--- config.mk ---
export PLATFORM = ihp-sg13g2
export DESIGN_NAME = mpu_bus_sync_flat
export DESIGN_NICKNAME = d
export VERILOG_FILES = /design/src/rtl/mpu_bus_sync_pkg.sv /design/src/rtl/mpu_bus_sync_if.sv /design/src/rtl/bit_synchronizer.sv /design/src/rtl/mpu_bus_sync.sv /design/src/flat_wrapper.sv
export SDC_FILE = /design/constraint.sdc
export NUM_CORES = 1
export LEC_CHECK = 0
export BUFFER_PORTS_ARGS = -buffer_cell sg13g2_buf_2
export CORE_ASPECT_RATIO = 1.5
export CORE_UTILIZATION = 53
export CTS_CLUSTER_SIZE = 6
export DETAILED_ROUTE_END_ITERATION = 12
export PLACE_DENSITY = 0.87
export SLEW_MARGIN = 40
export SYNTH_ARGS = -nofsm -noshare
export SYNTH_HDL_FRONTEND = slang
export SYNTH_SLANG_ARGS = --single-unit
--- constraint.sdc ---
create_clock -name clk -period 3.1 [get_ports clk]
set_clock_uncertainty 0.2 [all_clocks]
set_input_delay 0.775 -clock clk [delete_from_list [all_inputs] [get_ports clk]]
set_output_delay 0.775 -clock clk [all_outputs]
set_load 0.01 [all_outputs]
--- src/rtl/mpu_bus_sync_pkg.sv ---
// rtl/mpu_bus_sync_pkg.sv - shared widths and FSM state encoding for the MCU bus front end
//
// Purpose : common definitions imported by the interface and the top module.
// Contents: default address/data widths, error counter width, 2-bit FSM state type.

package mpu_bus_sync_pkg;

  localparam int MPU_ADDR_WIDTH          = 16;
  localparam int MPU_DATA_WIDTH          = 16;
  localparam int MPU_BUS_ERR_COUNT_WIDTH = 8;

  typedef enum logic [1:0] {
    ST_IDLE  = 2'd0,
    ST_WRITE = 2'd1,
    ST_READ  = 2'd2,
    ST_HOLD  = 2'd3
  } mpu_state_t;

endpackage

--- src/rtl/mpu_bus_sync_if.sv ---
// rtl/mpu_bus_sync_if.sv - MCU pin and core MPU port bundle for mpu_bus_sync
//
// Purpose : groups the MCU-side pins and the core-side MPU port into one bundle.
// Modports:
//   slave  - the bridge: takes MCU pins and core read data, drives core strobes,
//            address/data, MCU wait and read-data/output-enable.
//   master - the environment (MCU + core) view, directions reversed.
// All strobes, wait and byte enables are active low (leading underscore).

interface mpu_bus_sync_if
  import mpu_bus_sync_pkg::*;
#(
  parameter int ADDR_WIDTH = MPU_ADDR_WIDTH,
  parameter int DATA_WIDTH = MPU_DATA_WIDTH
);

  logic                  _mcu_en;
  logic                  _mcu_rd;
  logic                  _mcu_wr;
  logic [1:0]            _mcu_be;
  logic [ADDR_WIDTH-1:0] mcu_addr;
  logic [DATA_WIDTH-1:0] mcu_data_in;
  logic [DATA_WIDTH-1:0] mcu_data_out;
  logic                  mcu_data_oe;
  logic                  _mcu_wait;
  logic                  _core_en;
  logic                  _core_rd;
  logic                  _core_wr;
  logic [1:0]            _core_be;
  logic [ADDR_WIDTH-1:0] core_addr;
  logic [DATA_WIDTH-1:0] core_data_out;
  logic [DATA_WIDTH-1:0] core_data_in;

  modport slave (
    input  _mcu_en, _mcu_rd, _mcu_wr, _mcu_be, mcu_addr, mcu_data_in, core_data_in,
    output mcu_data_out, mcu_data_oe, _mcu_wait,
    output _core_en, _core_rd, _core_wr, _core_be, core_addr, core_data_out
  );

  modport master (
    output _mcu_en, _mcu_rd, _mcu_wr, _mcu_be, mcu_addr, mcu_data_in, core_data_in,
    input  mcu_data_out, mcu_data_oe, _mcu_wait,
    input  _core_en, _core_rd, _core_wr, _core_be, core_addr, core_data_out
  );

endinterface

--- src/rtl/bit_synchronizer.sv ---
// rtl/bit_synchronizer.sv - multi-flop single-bit synchroniser with async active-low reset
//
// Purpose : brings one asynchronous level into the clk domain.
// Ports   : clk, rst_n (async, active low), d (async in), q (synchronised out).
// Params  : STAGES (>=2 flops), RESET_VALUE (value of every flop in reset).

module bit_synchronizer #(
  parameter int   STAGES      = 2,
  parameter logic RESET_VALUE = 1'b1
) (
  input  logic clk,
  input  logic rst_n,
  input  logic d,
  output logic q
);

  logic [STAGES-1:0] sync_q;

  always_ff @(posedge clk or negedge rst_n) begin
    if (!rst_n) begin
      sync_q <= {STAGES{RESET_VALUE}};
    end else begin
      sync_q <= {sync_q[STAGES-2:0], d};
    end
  end

  assign q = sync_q[STAGES-1];

endmodule

--- src/rtl/mpu_bus_sync.sv ---
// rtl/mpu_bus_sync.sv - MCU strobe synchroniser and single-access bridge to the core MPU port
//
// Purpose : synchronises the async MCU strobes, latches addr/data/byte enables and
//           issues exactly one core access per MCU strobe, returning read data
//           with an active-low wait handshake.
// Ports   : clk, _reset (async, active low), bus (mpu_bus_sync_if.slave).
//           With MPU_BUS_ERR_EN defined: err_clear (in), err_count (out, 8 bits),
//           a saturating count of rd+wr protocol errors.
// Params  : ADDR_WIDTH, DATA_WIDTH, SYNC_STAGES (>=2), READ_LATENCY (1..15).

module mpu_bus_sync
  import mpu_bus_sync_pkg::*;
#(
  parameter int ADDR_WIDTH   = MPU_ADDR_WIDTH,
  parameter int DATA_WIDTH   = MPU_DATA_WIDTH,
  parameter int SYNC_STAGES  = 2,
  parameter int READ_LATENCY = 1
) (
  input  logic clk,
  input  logic _reset,
  mpu_bus_sync_if.slave bus
`ifdef MPU_BUS_ERR_EN
  ,
  input  logic                               err_clear,
  output logic [MPU_BUS_ERR_COUNT_WIDTH-1:0] err_count
`endif
);

  logic s_en, s_rd, s_wr;
  logic rd_req, wr_req;

  bit_synchronizer #(.STAGES(SYNC_STAGES), .RESET_VALUE(1'b1)) u_sync_en (
    .clk(clk), .rst_n(_reset), .d(bus._mcu_en), .q(s_en));
  bit_synchronizer #(.STAGES(SYNC_STAGES), .RESET_VALUE(1'b1)) u_sync_rd (
    .clk(clk), .rst_n(_reset), .d(bus._mcu_rd), .q(s_rd));
  bit_synchronizer #(.STAGES(SYNC_STAGES), .RESET_VALUE(1'b1)) u_sync_wr (
    .clk(clk), .rst_n(_reset), .d(bus._mcu_wr), .q(s_wr));

  // Both strobes low matches neither request, so the FSM stays in IDLE.
  assign rd_req = ~s_en & ~s_rd &  s_wr;
  assign wr_req = ~s_en & ~s_wr &  s_rd;

  mpu_state_t            state, next_state;
  logic [3:0]            lat_cnt;
  logic                  lat_done;
  logic                  last_rd;
  logic                  core_en_d, core_rd_d, core_wr_d;
  logic                  core_en_q, core_rd_q, core_wr_q, wait_q;
  logic [1:0]            core_be_q;
  logic [ADDR_WIDTH-1:0] core_addr_q;
  logic [DATA_WIDTH-1:0] core_wdata_q;
  logic [DATA_WIDTH-1:0] rdata_q;

  assign lat_done = (lat_cnt == 4'(READ_LATENCY - 1));

  always_ff @(posedge clk or negedge _reset) begin
    if (!_reset) begin
      state <= ST_IDLE;
    end else begin
      state <= next_state;
    end
  end

  // Strobes are decoded from next_state and registered, so they change on the
  // same edge as the state and cannot glitch on state-decode transitions.
  always_comb begin
    next_state = state;
    unique case (state)
      ST_IDLE: begin
        if (wr_req) begin
          next_state = ST_WRITE;
        end else if (rd_req) begin
          next_state = ST_READ;
        end
      end
      ST_WRITE: next_state = ST_HOLD;
      ST_READ:  if (lat_done) next_state = ST_HOLD;
      ST_HOLD: begin
        // Wait for the MCU to drop this strobe so a long strobe is one access.
        if (s_en || (last_rd ? s_rd : s_wr)) next_state = ST_IDLE;
      end
      default: next_state = ST_IDLE;
    endcase
    core_wr_d = (next_state != ST_WRITE);
    core_rd_d = (next_state != ST_READ);
    core_en_d = core_wr_d & core_rd_d;
  end

  always_ff @(posedge clk or negedge _reset) begin
    if (!_reset) begin
      core_en_q    <= 1'b1;
      core_rd_q    <= 1'b1;
      core_wr_q    <= 1'b1;
      wait_q       <= 1'b1;
      core_be_q    <= 2'b11;
      core_addr_q  <= '0;
      core_wdata_q <= '0;
      rdata_q      <= '0;
      lat_cnt      <= '0;
      last_rd      <= 1'b0;
    end else begin
      core_en_q <= core_en_d;
      core_rd_q <= core_rd_d;
      core_wr_q <= core_wr_d;
      wait_q    <= core_en_d;
      // Latch only when an access starts; held stable until the next one.
      if (state == ST_IDLE && (rd_req || wr_req)) begin
        core_addr_q  <= bus.mcu_addr;
        core_be_q    <= bus._mcu_be;
        core_wdata_q <= bus.mcu_data_in;
        last_rd      <= rd_req;
      end
      if (state == ST_READ) begin
        lat_cnt <= lat_cnt + 4'd1;
        if (lat_done) rdata_q <= bus.core_data_in;
      end else begin
        lat_cnt <= '0;
      end
    end
  end

  assign bus._core_en      = core_en_q;
  assign bus._core_rd      = core_rd_q;
  assign bus._core_wr      = core_wr_q;
  assign bus._core_be      = core_be_q;
  assign bus.core_addr     = core_addr_q;
  assign bus.core_data_out = core_wdata_q;
  assign bus._mcu_wait     = wait_q;
  assign bus.mcu_data_out  = rdata_q;
  // Raw pin gating releases the data bus as soon as the MCU turns it around.
  assign bus.mcu_data_oe   = (state == ST_HOLD) & last_rd & ~bus._mcu_rd;

`ifdef MPU_BUS_ERR_EN
  logic                               err_cond, err_cond_q;
  logic [MPU_BUS_ERR_COUNT_WIDTH-1:0] err_cnt_q;

  assign err_cond = ~s_en & ~s_rd & ~s_wr;

  always_ff @(posedge clk or negedge _reset) begin
    if (!_reset) begin
      err_cond_q <= 1'b0;
      err_cnt_q  <= '0;
    end else begin
      err_cond_q <= err_cond;
      if (err_clear) begin
        err_cnt_q <= '0;
      end else if (err_cond && !err_cond_q && !(&err_cnt_q)) begin
        err_cnt_q <= err_cnt_q + 1'b1;
      end
    end
  end

  assign err_count = err_cnt_q;
`endif

endmodule
--- src/flat_wrapper.sv ---
// flat-port wrapper written by rule: the top's interface ports become plain ports
module mpu_bus_sync_flat import mpu_bus_sync_pkg::*;
#(
  parameter int ADDR_WIDTH   = MPU_ADDR_WIDTH,
  parameter int DATA_WIDTH   = MPU_DATA_WIDTH,
  parameter int SYNC_STAGES  = 2,
  parameter int READ_LATENCY = 1
)
  (clk, _reset, bus__mcu_en, bus__mcu_rd, bus__mcu_wr, bus__mcu_be, bus_mcu_addr, bus_mcu_data_in, bus_core_data_in, bus_mcu_data_out, bus_mcu_data_oe, bus__mcu_wait, bus__core_en, bus__core_rd, bus__core_wr, bus__core_be, bus_core_addr, bus_core_data_out);
  mpu_bus_sync_if #(.ADDR_WIDTH(ADDR_WIDTH), .DATA_WIDTH(DATA_WIDTH)) bus_i ();
  input  logic clk;
  input  logic _reset;
  input wire logic [$bits(bus_i._mcu_en)-1:0] bus__mcu_en;
  input wire logic [$bits(bus_i._mcu_rd)-1:0] bus__mcu_rd;
  input wire logic [$bits(bus_i._mcu_wr)-1:0] bus__mcu_wr;
  input wire logic [$bits(bus_i._mcu_be)-1:0] bus__mcu_be;
  input wire logic [$bits(bus_i.mcu_addr)-1:0] bus_mcu_addr;
  input wire logic [$bits(bus_i.mcu_data_in)-1:0] bus_mcu_data_in;
  input wire logic [$bits(bus_i.core_data_in)-1:0] bus_core_data_in;
  output wire logic [$bits(bus_i.mcu_data_out)-1:0] bus_mcu_data_out;
  output wire logic [$bits(bus_i.mcu_data_oe)-1:0] bus_mcu_data_oe;
  output wire logic [$bits(bus_i._mcu_wait)-1:0] bus__mcu_wait;
  output wire logic [$bits(bus_i._core_en)-1:0] bus__core_en;
  output wire logic [$bits(bus_i._core_rd)-1:0] bus__core_rd;
  output wire logic [$bits(bus_i._core_wr)-1:0] bus__core_wr;
  output wire logic [$bits(bus_i._core_be)-1:0] bus__core_be;
  output wire logic [$bits(bus_i.core_addr)-1:0] bus_core_addr;
  output wire logic [$bits(bus_i.core_data_out)-1:0] bus_core_data_out;
  assign bus_i._mcu_en = bus__mcu_en;
  assign bus_i._mcu_rd = bus__mcu_rd;
  assign bus_i._mcu_wr = bus__mcu_wr;
  assign bus_i._mcu_be = bus__mcu_be;
  assign bus_i.mcu_addr = bus_mcu_addr;
  assign bus_i.mcu_data_in = bus_mcu_data_in;
  assign bus_i.core_data_in = bus_core_data_in;
  assign bus_mcu_data_out = bus_i.mcu_data_out;
  assign bus_mcu_data_oe = bus_i.mcu_data_oe;
  assign bus__mcu_wait = bus_i._mcu_wait;
  assign bus__core_en = bus_i._core_en;
  assign bus__core_rd = bus_i._core_rd;
  assign bus__core_wr = bus_i._core_wr;
  assign bus__core_be = bus_i._core_be;
  assign bus_core_addr = bus_i.core_addr;
  assign bus_core_data_out = bus_i.core_data_out;
  mpu_bus_sync #(.ADDR_WIDTH(ADDR_WIDTH), .DATA_WIDTH(DATA_WIDTH), .SYNC_STAGES(SYNC_STAGES), .READ_LATENCY(READ_LATENCY)) u_core (.clk(clk), ._reset(_reset), .bus(bus_i));
endmodule
==> impl_results.md, run 1 <==
* Status: finished with violations
* Violated checks: fanout limit
* Final setup fails at 0
* Synth top area cells: dfrbpq_1, mux2_1, mux2_2, buf_4, inv_1
* Crit path max-delay cell type: and4_2
* Setup TNS at 0 ns
* Die X-Extent at 112 µm
* Placed Cells at 290
* CP Capture Type: output pin
* Global route overflow at 0
* Critical-path cell list: buf_2 > inv_1 > and4_2 > buf_2
* Largest net degree at the start of global routing at 17
* CTS buffer count at 17
* H-tree levels at 4
* Tapcell count at 0
* Crit-path max FO at 2
* Crit path required time at 2.12 ns
* Port bufs at 109
* Top-area cell type share of the netlist area at 68.3%
* Seq/Total Area, Yosys at 68.3%
* Least-Margin Pin Slew at 0.323 ns
* TritonRoute pass-1 iters at 4
* Slew Viols, Final at 0
* Slew HR at 87.1%
* Post-DR vias/cell at 5.10
* Non-filler cells, final at 324
* Share of cells above drive strength 1 at 43.2%
* Area of the mapped netlist at 0.00474 mm²
* Synth Net Count at 227
* I/O pin cnt at 110
* Sink Count at 66
* Core ar. at 0.00871 mm²
* Setup bufs post-CTS at 0
* P_leak at 0.206 µW
* Row Count at 30
* Ant diodes at 0
* Hold Vio Cnt, Final at 0
* Final net count at 367
* CTS tree: built
* Max Clock Freq at 476 MHz
* Top FF cell, synth: dfrbpq_1
* P&R area growth vs syn at 31.4%
* Flops & latches, synth at 66
* Post-CTS Resized at 0
* Mapped Cells at 172
* Power Density at 517 mW/mm²
* Area leader, netlist: dfrbpq_1
* Critical Path AT at 1.12 ns
* Overall routed net length at 8600 µm
* Crit path top cell by count: buf_2
* Synth top cells by count: dfrbpq_1, mux2_1, inv_1, mux2_2, a21oi_1
* Critical path type: input pin to output pin
* Hold buffers post-CTS at 3
* CP max stage delay at 0.16 ns
* Tcrit/Tclk final at 67.7%
* DRC at 0
* VDD IR-drop max at 10.3 mV
* Die ar. at 0.0169 mm²
* Vias in the first global route at 1,765
* Max-fanout violation count at 1
* CP Launch Type: input pin
* Clock latency on the worst-skew pair at 0.33 ns
* Clock root buffer: buf_4
* Starting Density at 54.4%
* Die Span Y at 151 µm
* GPL Wtd Cong at 0.508
* Drt wl/cell at 26.6 µm
* Flop2flop setup slack at 1.38 ns
* Antenna viol nets, final at 0
* Drt first-iter violations at 64
* Wire length of the first global-routing pass at 12,600 µm
* Worst hold path type: flop to flop
* Clock buffer depth at 2
* Unrepaired setup endpoints after global routing: no
* Total number of vias at 1,651
* Total Routing Usage GR at 7.26%
* Yosys warns at 1
* Netlist cell types at 26
* Worst-path clk slew at 0.03 ns
* Initial antenna violation count at 0
* Minimum clock period at 2.10 ns
* Post-DP HPWL at 6980 µm
* Maxcap violations at 0
* Post-synthesis average cell area at 27.5 µm²
* Hold_ws at 0.0880 ns
* Most frequent cell after synthesis: dfrbpq_1
kinds of logic (layout without fill, tap and decap cells):
| kind of cell | after synthesis | after routing | synth area share, % |
|---|---|---|---|
| AO/OA/AOI/OAI | 10 | 10 | 1.95 |
| multiplexers | 49 | 49 | 19.0 |
| flip-flops | 66 | 66 | 68.3 |
| AND/OR/NAND/NOR | 25 | 25 | 5.33 |
| XOR/XNOR | 4 | 4 | 1.23 |
| buffers and inverters | 18 | 170 | 4.18 |
cell usage in the layout (no fill, tap or decap), drive strengths merged:
cell,n
xor2,3
nor2b,2
nor2,6
nor4,1
and3,1
dlygate4sd3,3
o21ai,3
a21oi,6
and4,1
nand3,4
mux2,49
nand3b,2
xnor2,1
dfrbpq,66
buf,143
inv,24
nand2,4
nand2b,1
or2,3
a22oi,1
power by group:
group / switching (µW) / internal [µW]
clock network: 237 / 401
logic: 315 / 472
registers: 134 / 1660
worst max-delay path, delay by kind of cell:
family / cells / cell delay [ns]
buf+inv: 3 / 0.19
simple gates: 1 / 0.16
registers in the layout, summed over array words and instances (netlist names):
register and count:
u_core.lat_cnt 4, u_core.u_sync_en.sync_q 2, u_core.bus._core_rd 1, u_core.bus._core_wr 1
u_core.bus.mcu_data_out 16, u_core.bus.core_addr 16, u_core.state 2, u_core.bus._core_be 2
u_core.last_rd 1, u_core.bus.core_data_out 16, u_core.u_sync_rd.sync_q 2, u_core.u_sync_wr.sync_q 2
u_core.bus._core_en 1
through the flow:
stage / utilization, % / total power (µW) / cell area [µm²] / worst slack (ns)
5_1_grt: 71.5 / 3370 / 6220 / 0.969
4_1_cts: 71.5 / 3250 / 6220 / 0.993
2_1_floorplan: - / 2270 / 4740 / 1.16
3_5_place_dp: 65.5 / 2610 / 5710 / 0.994
3_3_place_gp: 65.5 / 2580 / 5710 / 0.990
6_report: 71.5 / 3220 / 6220 / 1.00
final timing paths:
check / startpoint / end / depth (start not counted)
max: bus__mcu_rd / bus_mcu_data_oe / 4
min: u_core.bus._core_be[0] / u_core.bus._core_be[0] / 2
max reg2reg: u_core.state[0] / u_core.bus.mcu_data_out[7] / 5
min reg2reg: u_core.bus._core_be[0] / u_core.bus._core_be[0] / 2
max in group asynchronous: _reset / u_core.bus.mcu_data_out[7] / 4
min in group asynchronous: _reset / u_core.bus.core_addr[14] / 1
routing by layer:
layer   share of wire [%]  vias to the layer above  global-route usage (%)  wire (µm)
Metal1                  -                      936                       -          -
Metal3                 32                       20                    8.30       2740
Metal4               0.96                        0                       0         83
Metal5                  0                        -                       0          0
Metal2                 67                      695                    22.7       5780
layout make-up:
type                    instances  area [µm²]
flip-flops and latches         66        3230
clock buffers                  17         392
inverters                      10        54.4
fillers                       374        2490
multi-input cells              88        1300
repair buffers                129        1160
clock inverters                14        76.2
No activity file was read; power rests on OpenSTA's default activity.
==> run 2, diff against run 1 <==
ABC_AREA = 1   (was not set)
CORE_UTILIZATION = 44   (was 53)
PLACE_DENSITY = 0.77   (was 0.87)
clock period = 1.8 ns   (was 3.1 ns; I/O delays follow)
==> run 2 against run 1 <==
Clock-buffer cell count is the same. Power grew 68%. Largest cell class unchanged. The run ends with hold timing, fanout limit unresolved. Global-route usage fell by 0.60 points. Critical endpoint unchanged.
==> impl_results.md, run 2 <==
* Post-CTS Resized at 0 (unchanged)
* P&R area growth vs syn at 33.1%
* Maxcap violations at 0 (unchanged)
* Most common cell after layout, fill and taps aside: buf_2
* Post-DR vias/cell at 4.81 (-5.5%)
* Max Clock Freq at 671 MHz
* Fillers at 554 (+48%)
* Tcrit/Tclk final at 82.8%
* Overall routed net length at 9150 µm (+6.4%)
* Top-area cell type share of the netlist area at 67.6% (-0.65 points)
* Hold buffers post-CTS at 1 (-2)
* GPL Wtd Cong at 0.520 (+2.2%)
* Area of the mapped netlist at 0.00478 mm² (+0.96%)
* Crit path max-delay cell type: dfrbpq_1
* Sink Count at 66 (unchanged)
* Port bufs at 109 (unchanged)
* Power Density at 852 mW/mm² (+65%)
* Minimum clock period at 1.49 ns
* WL Metal3 at 4000 µm (+46%)
* Die ar. at 0.0195 mm² (+16%)
* Final net count at 447 (+22%)
* Drt wl/cell at 22.7 µm (-15%)
* Slew Viols, Final at 0 (unchanged)
* Violated checks: hold timing, fanout limit
* Worst Path Buf+Inv at 2 (-1)
* Critical path type: flop to output pin
* Global route overflow at 0 (unchanged)
* Netlist cell types at 21 (-19%)
* Initial antenna violation count at 0 (unchanged)
* H-tree levels at 4 (unchanged)
* Core ar. at 0.0105 mm² (+21%)
* Unrepaired setup endpoints after global routing: no
* Crit-path max FO at 3 (+1)
* Worst-path clk slew at 0.03 ns (about the same)
* Die Span Y at 163 µm (+7.9%)
* Hold Vio Cnt, Final at 1 (+1)
* Max-fanout violation count at 1 (unchanged)
* CP max stage delay at 0.20 ns (+0.04 ns)
* Post-synthesis average cell area at 19.5 µm² (-29%)
* Area leader, netlist: dfrbpq_1
* Drt first-iter violations at 90 (+41%)
* TritonRoute pass-1 iters at 4 (unchanged)
* CP delay by family, top: flip-flops
* Vias in the first global route at 2,034 (+15%)
* Overall Power at 5420 µW (+68%)
* Least-Margin Pin Slew at 0.329 ns (+0.00631 ns)
* Hold_ws at -0.00231 ns (-0.0904 ns)
* Fin util at 60.4% (-11 points)
* Worst hold path type: flop to flop
* Slew HR at 86.9% (-0.25 points)
* Clock root buffer: buf_4
* Ant diodes at 0 (unchanged)
* Flop2flop setup slack at 0.39 ns (-0.99 ns)
* Critical Path AT at 0.84 ns (-0.28 ns)
* Most frequent cell after synthesis: dfrbpq_1
* Share of cells above drive strength 1 at 35.6% (-7.6 points)
* Mapped Cells at 245 (+42%)
* Synth top cells by count: dfrbpq_1, inv_1, nand2_1, o21ai_1, mux2_1
* Seq/Total Area, Yosys at 67.6% (-0.65 points)
* Crit path required time at 1.15 ns (-0.97 ns)
* Top FF cell, synth: dfrbpq_1
* Setup TNS at 0 ns (unchanged)
* CP Launch Type: flop
* Post-route cell area at 0.00636 mm² (+2.2%)
* Post-DP HPWL at 7480 µm (+7.1%)
* Wire length of the first global-routing pass at 13,900 µm (+10%)
* P_leak at 0.303 µW (+47%)
* DP Area at 0.00588 mm² (+3.0%)
* VDD IR-drop max at 12.3 mV (+20%)
* Metal4 WL at 91 µm (+9.6%)
* Pre-CTS WS at 0.367 ns (-0.627 ns)
* Final setup fails at 0 (unchanged)
* Die X-Extent at 120 µm (+7.1%)
* Critical-path cell list: inv_1 > nor4_1 > buf_2
* Row Count at 33 (+10%)
* Tapcell count at 0 (unchanged)
* Total number of vias at 1,945 (+18%)
* Total Routing Usage GR at 6.66% (-0.60 points)
* CP Capture Type: output pin
* CTS tree: built
* Clock buffer depth at 2 (unchanged)
* Min setup slack post-route at 0.309 ns (-0.692 ns)
* Antenna viol nets, final at 0 (unchanged)
* Synth Net Count at 300 (+32%)
* Largest net degree at the start of global routing at 17 (unchanged)
* Yosys warns at 1 (unchanged)
* Most frequent cells in the layout: buf_2, inv_1, dfrbpq_1, nand2_1, o21ai_1
* Setup bufs post-CTS at 0 (unchanged)
* Status: finished with violations
* Flops & latches, synth at 66 (unchanged)
* Synth top area cells: dfrbpq_1, nand2_1, o21ai_1, inv_1, mux2_1
* I/O pin cnt at 110 (unchanged)
* DRC at 0 (unchanged)
* CTS buffer count at 17 (unchanged)
* DRT Metal2 WL at 5060 µm (-12%)
* Starting Density at 45.4% (-9.0 points)
* Clock latency on the worst-skew pair at 0.32 ns (about the same)
## run 2: cell count changes after synthesis, moves of 4 or more
| cell | before | now |
|---|---|---|
| o21ai_1 | 3 | 33 |
| mux2_1 | 42 | 10 |
| nor2_1 | 5 | 9 |
| nor3_1 | 0 | 4 |
| buf_2 | 1 | 5 |
| nand2_1 | 4 | 43 |
| a21oi_1 | 6 | 2 |
| inv_1 | 10 | 52 |
## run 2: worst reg2reg max path, delay by kind of cell, from the launching register on
kind / cells / stage delay, ns
buf+inv: 4 / 0.43
compound gates: 1 / 0.05
simple gates: 4 / 0.40
flops: 1 / 0.19
## run 2: logic make-up (layout without fill, tap and decap cells)
family                 Yosys count  after routing  synth area share, %
flip-flops                      66             66                 67.6
multiplexers                    16             16                 6.30
AND/OR/NAND/NOR                 66             66                 10.9
AO/OA/AOI/OAI                   35             35                 6.64
buffers and inverters           62            221                 8.54
## run 2: metrics by stage
step / hold WS (ns) / std cells
CTS: 0.0000745 / 404
finish: -0.00231 / 404
detailed placement: -0.0122 / 372
global placement: -0.0161 / 372
floorplan: -0.0164 / 245
global route: 0.00151 / 404
## run 2: report_power, final
group          total [µW]  switching, µW  internal, µW
Sequential           3020            189          2830
Combinational        1300            620           685
Clock                1100            404           691
Total                5420           1210          4210
## run 2: cell type report
cell class,count,area [µm²],area share [%]
Sequential cell,66,3230,50.8
Multi-Input combinational cell,117,1140,17.9
Inverter,53,294,4.62
Clock buffer,17,392,6.16
Clock inverter,14,76.2,1.20
Timing Repair Buffer,137,1230,19.3
## run 2: final timing paths
kind	cells past startpoint	from	end
min reg2reg	0	u_core.u_sync_wr.sync_q[0]	u_core.u_sync_wr.sync_q[1]
max	3	u_core.state[1]	bus_mcu_data_oe
min in group asynchronous	1	_reset	u_core.bus.mcu_data_out[8]
min	0	u_core.u_sync_wr.sync_q[0]	u_core.u_sync_wr.sync_q[1]
max reg2reg	9	u_core.state[1]	u_core.bus.core_data_out[12]
max in group asynchronous	3	_reset	u_core.lat_cnt[1]
## run 2: layer usage
| layer | part of all wire, % | up-vias | GRT usage [%] |
|---|---|---|---|
| Metal1 | - | 1112 | - |
| Metal2 | 55 | 809 | 17.5 |
| Metal3 | 44 | 24 | 9.97 |
| Metal4 | 0.99 | 0 | 0 |
| Metal5 | 0 | - | 0 |
==> run 3, diff against run 2 <==
ABC_AREA = 0   (was 1)
clock period = 1.3 ns   (was 1.8 ns; I/O delays follow)
==> run 3 against run 2 <==
The run ends with fanout limit, setup timing unresolved. Combinational power up 68%. Critical endpoint unchanged. Register-to-register slack worse by 0.38 ns. Global-route usage up 1.1 points.
==> impl_results.md, run 3 (same netlist as run 1, synthesis figures left out) <==
* Status: finished with violations
* Violated checks: fanout limit, setup timing
* Critical Path AT at 0.80 ns (-0.04 ns)
* I/O pin cnt at 110 (unchanged)
* Slew HR at 92.5% (+5.6 points)
* P&R area growth vs syn at 54.3%
* Tcrit/Tclk final at 102%
* Final setup fails at 1 (+1)
* Post-DR vias/cell at 5.08 (+5.4%)
* Slew Viols, Final at 0 (unchanged)
* Placed Cells at 296 (-20%)
* Sequential Power Share at 53.5% (-2.2 points)
* Int Power at 6250 µW (+49%)
* Die X-Extent at 120 µm (-0.34%)
* Initial antenna violation count at 0 (unchanged)
* Most common cell after layout, fill and taps aside: buf_2
* VDD IR-drop max at 13.6 mV (+10%)
* Starting Density at 45.2% (-0.17 points)
* P_leak at 0.277 µW (-8.5%)
* Total Routing Usage GR at 7.80% (+1.1 points)
* Final net count at 429 (-4.0%)
* Setup TNS at -0.0254 ns (-0.0254 ns)
* Post-DP HPWL at 7020 µm (-6.1%)
* Maxcap violations at 0 (unchanged)
* Overall routed net length at 10,500 µm (+15%)
* Global route overflow at 0 (unchanged)
* Largest net degree at the start of global routing at 17 (unchanged)
* Min setup slack post-route at -0.0254 ns (-0.334 ns)
* Most frequent cells in the layout: buf_2, dfrbpq_1, dlygate4sd3_1, mux2_1, inv_1
* Share of cells above drive strength 1 at 40.9% (+5.3 points)
* Max-fanout violation count at 1 (unchanged)
* Hold Vio Cnt, Final at 0 (-1)
* Fillers at 427 (-23%)
* Ant diodes at 0 (unchanged)
* Worst-path clk slew at 0.03 ns (about the same)
* Port bufs at 109 (unchanged)
* GPL Wtd Cong at 0.525 (+1.0%)
* Crit-path max FO at 3 (unchanged)
* NetSw at 1730 µW (+43%)
* Vias in the first global route at 2,140 (+5.2%)
* TritonRoute pass-1 iters at 4 (unchanged)
* Sink Count at 66 (unchanged)
* Tapcell count at 0 (unchanged)
* CP Capture Type: output pin
* Die Span Y at 162 µm (-0.37%)
* Unrepaired setup endpoints after global routing: yes
* Minimum clock period at 1.33 ns
* CTS buffer count at 17 (unchanged)
* Total number of vias at 1,959 (+0.72%)
* Die ar. at 0.0194 mm² (-0.71%)
* CP Launch Type: flop
* Critical path type: flop to output pin
* DP Area at 0.00588 mm² (about the same)
* Non-filler cells, final at 386 (-4.5%)
* Power Density at 1090 mW/mm² (+28%)
* Clock latency on the worst-skew pair at 0.33 ns (about the same)
* Max Clock Freq at 754 MHz
* Wire length of the first global-routing pass at 15,900 µm (+14%)
* DRC at 0 (unchanged)
* Clk network pwr share at 19.2% (-1.0 points)
* Combinational Power Share at 27.3% (+3.2 points)
* Row Count at 33 (unchanged)
* Drt wl/cell at 27.2 µm (+20%)
* Antenna viol nets, final at 0 (unchanged)
* Post-route cell area at 0.00731 mm² (+15%)
* Drt first-iter violations at 110 (+22%)
* H-tree levels at 4 (unchanged)
* Crit path required time at 0.77 ns (-0.38 ns)
* CTS tree: built
* Worst hold path type: flop to flop
* Clock buffer depth at 2 (unchanged)
* Switching Share at 21.7% (-0.70 points)
* Least-Margin Pin Slew at 0.189 ns (-0.140 ns)
* Core ar. at 0.0105 mm² (-0.57%)
* Clock root buffer: buf_4
-- run 3: changes by cell type in the layout (fill, tap and decap cells not counted), sizes merged, moves of 4 or more --
| cell | change |
|---|---|
| a21oi | +4 |
| dlygate4sd3 | +54 |
| inv | -43 |
| mux2 | +33 |
| nand2 | -41 |
| nor3 | -5 |
| o21ai | -30 |
-- run 3: final cells by class --
cell class / instances / area, µm² / area share (%)
clock buffer: 17 / 392 / 5.36
clock inverter: 14 / 76.2 / 1.04
inverter: 10 / 54.4 / 0.745
multi-input combinational: 88 / 1300 / 17.9
sequential: 66 / 3240 / 44.3
timing repair buffer: 191 / 2240 / 30.7
-- run 3: worst max-delay path, stage by stage, from the launching register on --
cell and delay (ns):
dfrbpq_2 0.19, and4_2 0.20, buf_8 0.08
-- run 3: power by group through the flow --
stage	Combinational, µW	Clock [µW]	Sequential [µW]
5_1_grt	2340	1650	4350
6_report	2180	1530	4270
4_1_cts	2150	1560	4270
3_3_place_gp	1980	0	4280
2_1_floorplan	1030	0	4390
3_5_place_dp	2030	0	4290
-- run 3: stage by stage --
stage          hold slack [ns]  utilization [%]  setup slack [ns]  power (µW)
6_report                0.0112             69.7           -0.0254        7980
4_1_cts                 0.0172             69.5           -0.0349        7980
3_5_place_dp           -0.0158             56.1            0.0499        6320
5_1_grt                 0.0189             69.7           -0.0679        8350
3_3_place_gp           -0.0160             56.1            0.0966        6270
2_1_floorplan          -0.0164                -             0.116        5420
-- run 3: worst paths after layout --
kind                                                 start                           to  slack [ns]  cells past startpoint
worst max-delay path                       u_core.state[0]              bus_mcu_data_oe       -0.03                      2
worst min-delay path            u_core.u_sync_rd.sync_q[0]   u_core.u_sync_rd.sync_q[1]        0.01                      0
worst max register to register             u_core.state[1]  u_core.bus.mcu_data_out[14]        0.01                      6
worst min register to register  u_core.u_sync_rd.sync_q[0]   u_core.u_sync_rd.sync_q[1]        0.01                      0
max in group asynchronous                           _reset      u_core.bus.core_addr[0]        0.54                      3
min in group asynchronous                           _reset  u_core.bus.core_data_out[0]        0.07                      1
-- run 3: what timing repair did --
action                                 4_1_cts  5_1_grt
setup endpoints to repair                    1       33
gates resized for setup                      4        4
setup buffers                                2        2
cloned                                       0        0
hold buffers                                55        0
pin swaps                                    1        1
endpoints found under the hold margin       55        0
-- run 3: per-layer routing --
metal / wire (µm) / GRT usage [%] / part of all wire (%)
Metal2: 7010 / 23.5 / 67
Metal3: 3400 / 9.30 / 32
Metal5: 0 / 0 / 0
Metal4: 90 / 0 / 0.86
